### config.mk
export PLATFORM = asap7
export DESIGN_NAME = i2s_tx
export DESIGN_NICKNAME = d
export VERILOG_FILES = /design/src/rtl/i2s_tx.sv
export SDC_FILE = /design/constraint.sdc
export NUM_CORES = 1
export LEC_CHECK = 0
export BUFFER_PORTS_ARGS = -buffer_cell BUFx4_ASAP7_75t_R
export CAP_MARGIN = 15
export CORE_MARGIN = 1
export CORE_UTILIZATION = 55
export CORNER = BC
export CTS_BUF_LIST = BUFx8_ASAP7_75t_R BUFx16f_ASAP7_75t_R
export CTS_CLUSTER_SIZE = 14
export DETAILED_ROUTE_END_ITERATION = 8
export MAX_ROUTING_LAYER = M5
export PLACE_DENSITY = 0.77
export SLEW_MARGIN = 20
export SYNTH_ARGS = -nofsm -noshare
export SYNTH_HDL_FRONTEND = slang
export SYNTH_SLANG_ARGS = --single-unit
### constraint.sdc
# times in ps, capacitances in fF
create_clock -name mclk_in -period 225 [get_ports mclk_in]
set_input_delay 11.25 -clock mclk_in [delete_from_list [all_inputs] [get_ports mclk_in]]
set_output_delay 11.25 -clock mclk_in [all_outputs]
set_load 0.5 [all_outputs]
### src/rtl/i2s_tx.sv
`default_nettype none
// ============================================================================
// Module   : i2s_tx
// Purpose  : Philips-I2S serial transmitter with a one-pair holding buffer.
// Revision : 1.0 - initial release
// ============================================================================
module i2s_tx #(
  parameter int DATA_WIDTH = 24,
  parameter int SLOT_WIDTH = 32
) (
  input  logic                  arstn_in,
  input  logic                  mclk_in,
  input  logic                  lrck_in,
  input  logic                  sclk_in,
  input  logic [DATA_WIDTH-1:0] left_in,
  input  logic [DATA_WIDTH-1:0] right_in,
  input  logic                  valid_in,
  output logic                  ready_out,
  output logic                  sdata_out,
  output logic                  underrun_out
);

  localparam int c_PAD_WIDTH = SLOT_WIDTH - DATA_WIDTH;

  logic                  r_sclk_q;
  logic                  r_lrck_q;
  logic                  r_full;
  logic [DATA_WIDTH-1:0] r_buf_left;
  logic [DATA_WIDTH-1:0] r_buf_right;
  logic [DATA_WIDTH-1:0] r_right_hold;
  logic [SLOT_WIDTH-1:0] r_shreg;
  logic                  r_sdata;
  logic                  r_underrun;

  logic w_fall;
  logic w_lrck_chg;
  logic w_frame_start;
  logic w_right_start;
  logic w_accept;

  // LRCK transitions only count when they line up with an SCLK falling edge.
  assign w_fall        = r_sclk_q & ~sclk_in;
  assign w_lrck_chg    = w_fall & (lrck_in != r_lrck_q);
  assign w_frame_start = w_lrck_chg & ~lrck_in;
  assign w_right_start = w_lrck_chg & lrck_in;
  assign w_accept      = valid_in & ~r_full;

  assign ready_out    = ~r_full;
  assign sdata_out    = r_sdata;
  assign underrun_out = r_underrun;

  always_ff @(posedge mclk_in or negedge arstn_in) begin
    if (!arstn_in) begin
      r_sclk_q <= 1'b0;
      r_lrck_q <= 1'b0;
    end else begin
      r_sclk_q <= sclk_in;
      r_lrck_q <= lrck_in;
    end
  end

  // Accept only happens while empty, so it never collides with a consuming frame start.
  always_ff @(posedge mclk_in or negedge arstn_in) begin
    if (!arstn_in) begin
      r_full      <= 1'b0;
      r_buf_left  <= '0;
      r_buf_right <= '0;
    end else if (w_accept) begin
      r_full      <= 1'b1;
      r_buf_left  <= left_in;
      r_buf_right <= right_in;
    end else if (w_frame_start) begin
      r_full <= 1'b0;
    end
  end

  always_ff @(posedge mclk_in or negedge arstn_in) begin
    if (!arstn_in) begin
      r_shreg      <= '0;
      r_right_hold <= '0;
    end else if (w_frame_start) begin
      if (r_full) begin
        r_shreg      <= {r_buf_left, {c_PAD_WIDTH{1'b0}}};
        r_right_hold <= r_buf_right;
      end else begin
        r_shreg      <= '0;
        r_right_hold <= '0;
      end
    end else if (w_right_start) begin
      r_shreg <= {r_right_hold, {c_PAD_WIDTH{1'b0}}};
    end else if (w_fall) begin
      r_shreg <= r_shreg << 1;
    end
  end

  // The slot-boundary fall emits the one-SCLK I2S delay bit.
  always_ff @(posedge mclk_in or negedge arstn_in) begin
    if (!arstn_in) begin
      r_sdata    <= 1'b0;
      r_underrun <= 1'b0;
    end else begin
      r_underrun <= w_frame_start & ~r_full;
      if (w_lrck_chg) begin
        r_sdata <= 1'b0;
      end else if (w_fall) begin
        r_sdata <= r_shreg[SLOT_WIDTH-1];
      end
    end
  end

endmodule
`default_nettype wire

==> results of run 1 <==
## state kept, by name, indices dropped and copies added (netlist names)
| register | cells |
|---|---|
| r_shreg | 24 |
| r_buf_right | 24 |
| r_sclk_q | 1 |
| r_buf_left | 24 |
| sdata_out | 1 |
| r_lrck_q | 1 |
| r_right_hold | 24 |
| r_full | 1 |
| underrun_out | 1 |
## worst max-delay path: cells and delay by family (launching register included)
family | cells | cell delay [ps]
AO/OA/AOI/OAI | 2 | 58
XOR/XNOR | 1 | 63
flip-flops | 1 | 55
## final cells by class
type	count	area [µm²]	area share, %
clock buffer	9	1.57	1.80
sequential	101	38.3	43.7
tap	80	2.33	2.66
tie	101	4.42	5.04
clock inverter	3	0.131	0.150
inverter	3	0.131	0.150
multi-input combinational	229	25.7	29.4
timing repair buffer	177	15.0	17.1
## worst paths after layout
path / end / slack (ps) / startpoint / cells after the start
setup reg to reg: r_shreg[24] / 29 / r_lrck_q / 3
min in group asynchronous: r_right_hold[16] / 5 / arstn_in / 3
hold / removal: r_lrck_q / 2 / lrck_in / 3
setup / recovery: r_shreg[24] / 29 / r_lrck_q / 3
max in group asynchronous: r_right_hold[19] / 160 / arstn_in / 4
hold reg to reg: sdata_out / 39 / sdata_out / 1
## cell usage after synthesis, drive strengths merged
library cell  number  area (µm²)
OR3               49        4.29
OAI21             25        2.92
INV                3       0.131
OR4                1       0.102
OA221             23        5.37
DFFASRHQN        101        38.3
NOR3               1       0.160
OA21               4       0.408
AND2               1      0.0875
BUF               32        2.77
AOI22             24        3.50
NAND2              4       0.350
AO21              46        4.02
TIEHI              1      0.0437
OR2                2       0.175
XNOR2              1       0.160
NOR2              48        4.20
## stage by stage
stage               cell area [µm²]  power (mW)
global placement               78.1        1.37
finish                         87.6        1.81
floorplan                      71.3        1.29
global route                   87.6        1.86
detailed placement             78.1        1.38
CTS                            87.6        1.81
## layer usage
metal / vias to the layer above / global-route usage [%] / share of wire (%)
M1: 1716 / - / -
M2: 2556 / 22.7 / 37
M3: 294 / 19.0 / 50
M4: 37 / 2.43 / 9.3
M5: 0 / 3.64 / 3.5
M6: 0 / - / 0
M7: - / - / 0
## cells by family (layout without fill, tap and decap cells)
family	count (synthesis)	count (layout)	synth area share [%]
buffers and inverters	35	192	4.33
other	1	101	0.0653
AOI/OAI and AO/OA	122	122	24.2
xor gates and xnor gates	1	1	0.239
and+or+nand+nor	106	106	14.0
DFF	101	101	57.2
## power breakdown
group,internal (mW),switching (mW),total [mW]
clock,0.185,0.208,0.392
combinational,0.241,0.180,0.421
sequential,0.841,0.153,0.994
total,1.27,0.540,1.81
==> impl_metrics.csv, run 1 <==
group,metric,value,unit
status,status,"complete, no violations",
floorplanning,die-area,170,µm²
place,port_buffers,55,
detailed_routing,vias_per_cell,6.55,
flow_run,cap_violations,0,
sta,fmax,5110,MHz
clocking,cts_tree,"built",
clocking,postCtsSetupBuffers,0,
detailed_routing,dr_wl_m4,116,µm
floorplanning,io_pins,56,
detailed_routing,totalWireLength,1250,µm
floorplanning,initial_core_util,56.6,%
critical_path,crit_slowest_cell,"XNOR2x2",
critical_path,crit_fanout,24,
detailed_routing,firstDrtPassIters,3,
logic_synthesis,syn_avg_cell_area,0.183,µm²
cells_and_area,nets,675,
cells_and_area,area_delta_synth_final,30.8,%
cells_and_area,drive_above_1_share,34.8,%
sta,setup_viol,0,
detailed_routing,wl_per_cell,1.77,µm
cells_and_area,nFillCells,537,
power,p_leak,38.7,nW
logic_synthesis,seq_area_frac_synth,57.2,%
cells_and_area,fin_cells,703,
sta,max-slew-margin-rel,60.1,%
sta,fin_crit,196,ps
clocking,cts_max_path_buffers,2,
critical_path,critPathKind,"flip-flop to flip-flop",
power,cellPowerDensity,20600,mW/mm²
floorplanning,die_h,13.0,µm
critical_path,worstPathCellList,"XNOR2x2 > OA221x2 > AOI22x1",
sta,rsz0062_at_grt,"no",
floorplanning,num_rows,40,
cells_and_area,diodes,0,
detailed_routing,antenna_left,0,
floorplanning,dieWidth,13.0,µm
sta,final_max_slew_viol_count,0,
logic_synthesis,synth_warnings,1,
critical_path,worst_ep_required_time,252,ps
clocking,clk_latency,42,ps
sta,holdWs,2.43,ps
detailed_routing,wl_m2,456,µm
critical_path,critical_path.max_stage_delay,63,ps
clocking,clkSlewWorstSetupHoldPaths,15,ps
logic_synthesis,synth_area,67.0,µm²
clocking,clock-root-buffer,"BUFx8",
detailed_routing,drc,0,
logic_synthesis,netlist_instances,366,
place,dp_hpwl,789,µm
cells_and_area,final_cell_mix,"BUFx2, DFFASRHQNx1, TIEHIx1",
critical_path,crit_arrival,222,ps
sta,hold_viol_final,0,
hold_path,hold_class,"input port to flip-flop",
global_route,grt_overflow,0,
critical_path,end_kind,"flip-flop",
global_route,grt_max_degree,54,
detailed_routing,via_count,4603,
floorplanning,core_area,118,µm²
detailed_routing,drt_iter0_drc,85,
place,place_ws,34.9,ps
detailed_routing,m3_length,629,µm
place,routabilityCongestion,0.561,
global_route,grt_pass1_vias,4544,
clocking,postCtsHoldBufs,107,
sta,setup_slack,29.2,ps
sta,worst_pin_slew,128,ps
power,vdd_drop_max,0.0113,V
global_route,grt_pass1_wl,2110,µm
logic_synthesis,ys_seq_elements,101,
sta,fin_setup_tns,0,ps
clocking,cts.repair.resized,0,
clocking,cts_sinks,101,
sta,skew,2.95,ps
logic_synthesis,synth_cell_types,20,
clocking,htreeDepth,3,
critical_path,cp-start-kind,"flip-flop",
cells_and_area,fin_util,74.0,%
clocking,cts_made_buffers,9,
cells_and_area,final_common_cell,"BUFx2",
sta,period_share,87.0,%
global_route,grt_use_total,12.6,%
place,dp.cells,584,
No activity file was read; power rests on OpenSTA's default activity.
==> run 2: changes to the inputs <==
--- a/config.mk
+++ b/config.mk
@@ -5,6 +5,7 @@
 export SDC_FILE = /design/constraint.sdc
 export NUM_CORES = 1
 export LEC_CHECK = 0
+export ABC_AREA = 1
 export BUFFER_PORTS_ARGS = -buffer_cell BUFx4_ASAP7_75t_R
 export CAP_MARGIN = 15
 export CORE_MARGIN = 1
==> run 2 against run 1 <==
Routed wire length grew 2.0%. Utilization down 1.5 points. Die area grew 7.9%. Largest power group unchanged.
==> impl_metrics.csv, run 2 <==
group,metric,value,unit
critical_path,rr_worst_depth,4,
logic_synthesis,netlist_instances,484,
global_route,grt_max_degree,58,
sta,period_share,84.1,%
clocking,clkSlewWorstSetupHoldPaths,14,ps
detailed_routing,drc,0,
sta,fmax,5280,MHz
clocking,cts_tree,"built",
global_route,grt_use_total,12.3,%
floorplanning,dieWidth,13.5,µm
detailed_routing,m3_length,654,µm
critical_path,rr_endpoint,"r_shreg[17]",
detailed_routing,dr_wl_m4,118,µm
floorplanning,die_h,13.5,µm
clocking,clock-root-buffer,"BUFx8",
critical_path,worst_ep_required_time,252,ps
logic_synthesis,yosysMostFrequentCell,"NOR2x1",
global_route,grt_overflow,0,
cells_and_area,final_cell_mix,"NOR2x1, BUFx2, DFFASRHQNx1, TIEHIx1, BUFx4",
critical_path,crit_slowest_cell,"XNOR2x2",
cells_and_area,nFillCells,679,
power,vdd_drop_max,0.00915,V
logic_synthesis,synth_area,73.3,µm²
floorplanning,core_area,130,µm²
clocking,cts_made_buffers,9,
cells_and_area,multi_input_area,30.9,µm²
floorplanning,num_rows,42,
cells_and_area,final_area,94.5,µm²
global_route,grt_pass1_vias,4949,
cells_and_area,nets,791,
detailed_routing,firstDrtPassIters,4,
cells_and_area,area_delta_synth_final,28.9,%
sta,fin_setup_tns,0,ps
logic_synthesis,synth_common_cells,"NOR2x1, DFFASRHQNx1, AO21x1, NAND2x1, OAI21x1",
place,port_buffers,55,
detailed_routing,wl_m2,456,µm
sta,setup_viol,0,
floorplanning,die-area,183,µm²
sta,skew,2.56,ps
logic_synthesis,syn_avg_cell_area,0.151,µm²
sta,max-slew-margin-rel,63.8,%
sta,final_max_slew_viol_count,0,
sta,rsz0062_at_grt,"no",
flow_run,cap_violations,0,
logic_synthesis,ys.flop_type,"DFFASRHQNx1",
critical_path,rrSetupSlack,36,ps
detailed_routing,totalWireLength,1270,µm
critical_path,end_kind,"flip-flop",
critical_path,critPathKind,"flip-flop to flip-flop",
logic_synthesis,synth_top_area_share,52.2,%
logic_synthesis,synth_warnings,1,
cells_and_area,diodes,0,
cells_and_area,fin_util,72.4,%
clocking,postCtsSetupBuffers,0,
logic_synthesis,synth_area_leader_cell,"DFFASRHQNx1",
floorplanning,io_pins,56,
clocking,htreeDepth,3,
detailed_routing,wl_per_cell,1.54,µm
cells_and_area,final_common_cell,"NOR2x1",
cells_and_area,regArea,38.3,µm²
cells_and_area,fin_cells,827,
power,p_leak,43.4,nW
detailed_routing,vias_per_cell,5.95,
hold_path,hold_class,"input port to flip-flop",
floorplanning,initial_core_util,56.2,%
place,place_ws,44.2,ps
critical_path,worstPathCellList,"XNOR2x2 > OAI21x1 > NOR2x1 > AOI21x1",
detailed_routing,drt_iter0_drc,92,
critical_path,crit_arrival,217,ps
hold_path,hold_path_end,"r_sclk_q",
status,status,"complete, no violations",
place,routabilityCongestion,0.544,
critical_path,crit_fanout,24,
hold_path,min_from,"sclk_in",
logic_synthesis,ys_seq_elements,101,
sta,worst_pin_slew,116,ps
cells_and_area,drive_above_1_share,29.3,%
clocking,cts_sinks,101,
logic_synthesis,async_flop_share,100,%
place,dp.cells,709,
clocking,cts.repair.resized,0,
place,dp_hpwl,828,µm
clocking,postCtsHoldBufs,101,
sta,hold_viol_final,0,
power,cellPowerDensity,26800,mW/mm²
logic_synthesis,synth_cell_types,18,
global_route,grt_pass1_wl,2220,µm
sta,setup_slack,35.7,ps
sta,fin_crit,189,ps
clocking,clk_latency,42,ps
detailed_routing,antenna_left,0,
hold_path,hold_depth,3,
clocking,cts_max_path_buffers,2,
logic_synthesis,synthTopCellsByArea,"DFFASRHQNx1, NOR2x1, OAI21x1",
logic_synthesis,seq_area_frac_synth,52.2,%
critical_path,critical_path.max_stage_delay,64,ps
critical_path,cp-start-kind,"flip-flop",
place,placed_area,84.6,µm²
detailed_routing,via_count,4923,
critical_path,timing.rr.start,"r_lrck_q",
==> run 2: worst max-delay path: cells and delay by family, from the launching register on <==
kind,cells,cell delay [ps]
compound gates,2,30
xor+xnor,1,64
flops,1,57
simple gates,1,14
==> run 2: how the worst max path moves through the flow <==
stage	cells after the start	start	end	slack, ps
floorplan	6	r_lrck_q	r_right_hold[10]	63
global placement	4	r_lrck_q	r_shreg[17]	47
detailed placement	5	r_lrck_q	r_right_hold[15]	44
CTS	5	r_lrck_q	r_right_hold[11]	41
global route	5	r_lrck_q	r_right_hold[15]	33
finish	4	r_lrck_q	r_shreg[17]	36
==> run 2: layout make-up <==
cell class                      count  area share (%)
Clock inverter                      3           0.139
Timing Repair Buffer              172            15.4
Clock buffer                       13            2.41
Multi-Input combinational cell    322            32.7
Tie cell                          101            4.68
Tap cell                           84            2.59
Sequential cell                   101            40.5
Inverter                           31            1.48
==> run 2: kinds of logic after synthesis <==
| family | after synthesis | synth area share [%] |
|---|---|---|
| buf+inv | 60 | 5.49 |
| xor+xnor | 1 | 0.219 |
| compound gates | 122 | 17.4 |
| simple gates | 199 | 24.6 |
| flops | 101 | 52.2 |
| other cells | 1 | 0.0597 |
==> run 2: metal layers <==
| layer | share of wire, % | global-route usage, % | up-vias |
|---|---|---|---|
| M7 | 0 | - | - |
| M2 | 36 | 19.7 | 2701 |
| M1 | - | - | 1923 |
| M4 | 9.3 | 2.72 | 40 |
| M3 | 51 | 20.4 | 259 |
| M5 | 3.3 | 3.23 | 0 |
| M6 | 0 | - | 0 |
==> run 2: power breakdown <==
group / internal (mW) / switching, mW
Clock: 0.263 / 0.218
Sequential: 0.989 / 0.227
Combinational: 0.409 / 0.425
==> run 2: stage by stage <==
stage | power, mW | hold slack (ps)
6_report | 2.53 | 1.85
4_1_cts | 2.54 | 0.584
3_3_place_gp | 2.01 | 20.8
3_5_place_dp | 2.02 | 21.1
5_1_grt | 2.61 | 1.03
2_1_floorplan | 1.89 | -5.65
==> run 3: changes to the inputs <==
==> constraint.sdc (replaced) <==
# times in ps, capacitances in fF
create_clock -name mclk_in -period 180 [get_ports mclk_in]
set_input_delay 9 -clock mclk_in [delete_from_list [all_inputs] [get_ports mclk_in]]
set_output_delay 9 -clock mclk_in [all_outputs]
set_load 0.5 [all_outputs]
==> run 3 against run 2 <==
Global-route usage is 0.18 points higher. Die area stayed put. Via count decreased by 0.22%. Utilization rose by 0.94 points. Cell area is 1.3% higher. Critical path depth grew 2. Sequential share of layout area is 0.52 points lower.
==> impl_metrics.csv, run 3 (synthesis results as in run 2) <==
group,metric,value,unit
floorplanning,io_pins,56,
cells_and_area,drive_above_1_share,30.7,%
place,port_buffers,55,
global_route,busiest_layer,"M2",
clocking,postCtsHoldBufs,104,
sta,worst_pin_slew,136,ps
power,p_leak,45.0,nW
global_route,grt_use_m2,21.3,%
floorplanning,die_h,13.5,µm
critical_path,worst_ep_required_time,208,ps
cells_and_area,final_common_cell,"NOR2x1",
critical_path,end_kind,"flip-flop",
detailed_routing,drt_iter0_drc,48,
sta,max-slew-margin-rel,57.5,%
detailed_routing,totalWireLength,1290,µm
clocking,cts.repair.resized,0,
power,p_total,3.14,mW
cells_and_area,nFillCells,665,
cells_and_area,area_delta_synth_final,30.6,%
global_route,grt_max_degree,36,
detailed_routing,drc,0,
clocking,clk_latency,42,ps
cells_and_area,final_cell_mix,"NOR2x1, BUFx2, DFFASRHQNx1, TIEHIx1, BUFx4",
clocking,cts_sinks,101,
detailed_routing,vias_per_cell,5.87,
sta,final_max_slew_viol_count,0,
clocking,clkSlewWorstSetupHoldPaths,15,ps
critical_path,crit_fanout,17,
cells_and_area,nets,801,
sta,period_share,94.6,%
critical_path,rrSetupSlack,10,ps
clocking,htreeDepth,3,
hold_path,hold_depth,3,
global_route,grt_pass1_vias,4916,
critical_path,critPathKind,"flip-flop to flip-flop",
global_route,grt_use_total,12.5,%
critical_path,rr_endpoint,"r_shreg[24]",
clocking,postCtsSetupBuffers,0,
sta,fmax,5870,MHz
clocking,clock-root-buffer,"BUFx8",
floorplanning,die-area,183,µm²
cells_and_area,final_area,95.7,µm²
floorplanning,num_rows,42,
detailed_routing,via_count,4912,
clocking,cts_made_buffers,9,
flow_run,cap_violations,0,
detailed_routing,firstDrtPassIters,2,
global_route,grt_pass1_wl,2250,µm
place,dp_hpwl,854,µm
place,place_ws,16.1,ps
sta,rsz0062_at_grt,"no",
sta,setup_slack,9.65,ps
power,vdd_drop_max,0.0130,V
sta,fin_crit,170,ps
sta,hold_viol_final,0,
power,cellPowerDensity,32800,mW/mm²
critical_path,timing.rr.start,"r_lrck_q",
sta,skew,2.58,ps
place,placed_area,85.9,µm²
floorplanning,dieWidth,13.5,µm
hold_path,hold_path_end,"r_lrck_q",
critical_path,crit_arrival,199,ps
global_route,grtUsagem3,19.9,%
hold_path,hold_class,"input port to flip-flop",
detailed_routing,wl_per_cell,1.54,µm
hold_path,min_from,"lrck_in",
floorplanning,core_area,130,µm²
floorplanning,initial_core_util,56.2,%
global_route,grt_overflow,0,
sta,fin_setup_tns,0,ps
clocking,cts_tree,"built",
clocking,cts_max_path_buffers,2,
detailed_routing,antenna_left,0,
global_route,m4_usage,2.32,%
status,status,"complete, no violations",
place,routabilityCongestion,0.577,
critical_path,cp-start-kind,"flip-flop",
sta,setup_viol,0,
cells_and_area,diodes,0,
critical_path,rr_worst_depth,6,
[run 3: power by group]
| part | switching (mW) | internal (mW) | total, mW |
|---|---|---|---|
| clock network | 0.298 | 0.268 | 0.567 |
| registers | 0.279 | 1.24 | 1.51 |
| logic | 0.534 | 0.526 | 1.06 |
| total | 1.11 | 2.03 | 3.14 |
[run 3: routing by layer]
metal,vias to the layer above,wire length (µm)
M5,0,42
M1,1943,-
M7,-,0
M3,223,665
M4,40,101
M2,2706,483
M6,0,0
[run 3: worst max-delay path, stage by stage, from the launching register on]
cell and delay (ps):
DFFASRHQNx1 56, INVx2 14, NAND3x2 13, INVx2 12
BUFx3 29, NAND2x1 13, AOI21x1 10
[run 3: worst max path at each step]
stage / endpoint / slack, ps / startpoint
after global routing: r_shreg[24] / 7 / r_sclk_q
after CTS: r_shreg[9] / 12 / r_lrck_q
after floorplan: r_right_hold[10] / 18 / r_lrck_q
after global placement: r_shreg[31] / 17 / r_lrck_q
after detailed placement: r_shreg[9] / 16 / r_lrck_q
final: r_shreg[24] / 10 / r_lrck_q
[run 3: area by class of cell]
class                   instances  area [µm²]  share of cell area (%)
flip-flops and latches        101        38.3                    40.0
multi-input cells             322        30.9                    32.3
repair buffers                182        16.0                    16.7
tie cells                     101        4.42                    4.62
well taps                      84        2.45                    2.56
clock buffers                  10        1.75                    1.83
inverters                      31        1.40                    1.46
clock inverters                 6       0.452                   0.472
[run 3: stage by stage]
step	utilization, %	hold WS, ps	cells
final	73.4	2.32	837
after CTS	73.4	0.657	837
after detailed placement	65.9	18.1	717
after global routing	73.4	1.49	837
after global placement	65.9	18.6	717
after floorplan	-	-7.90	584
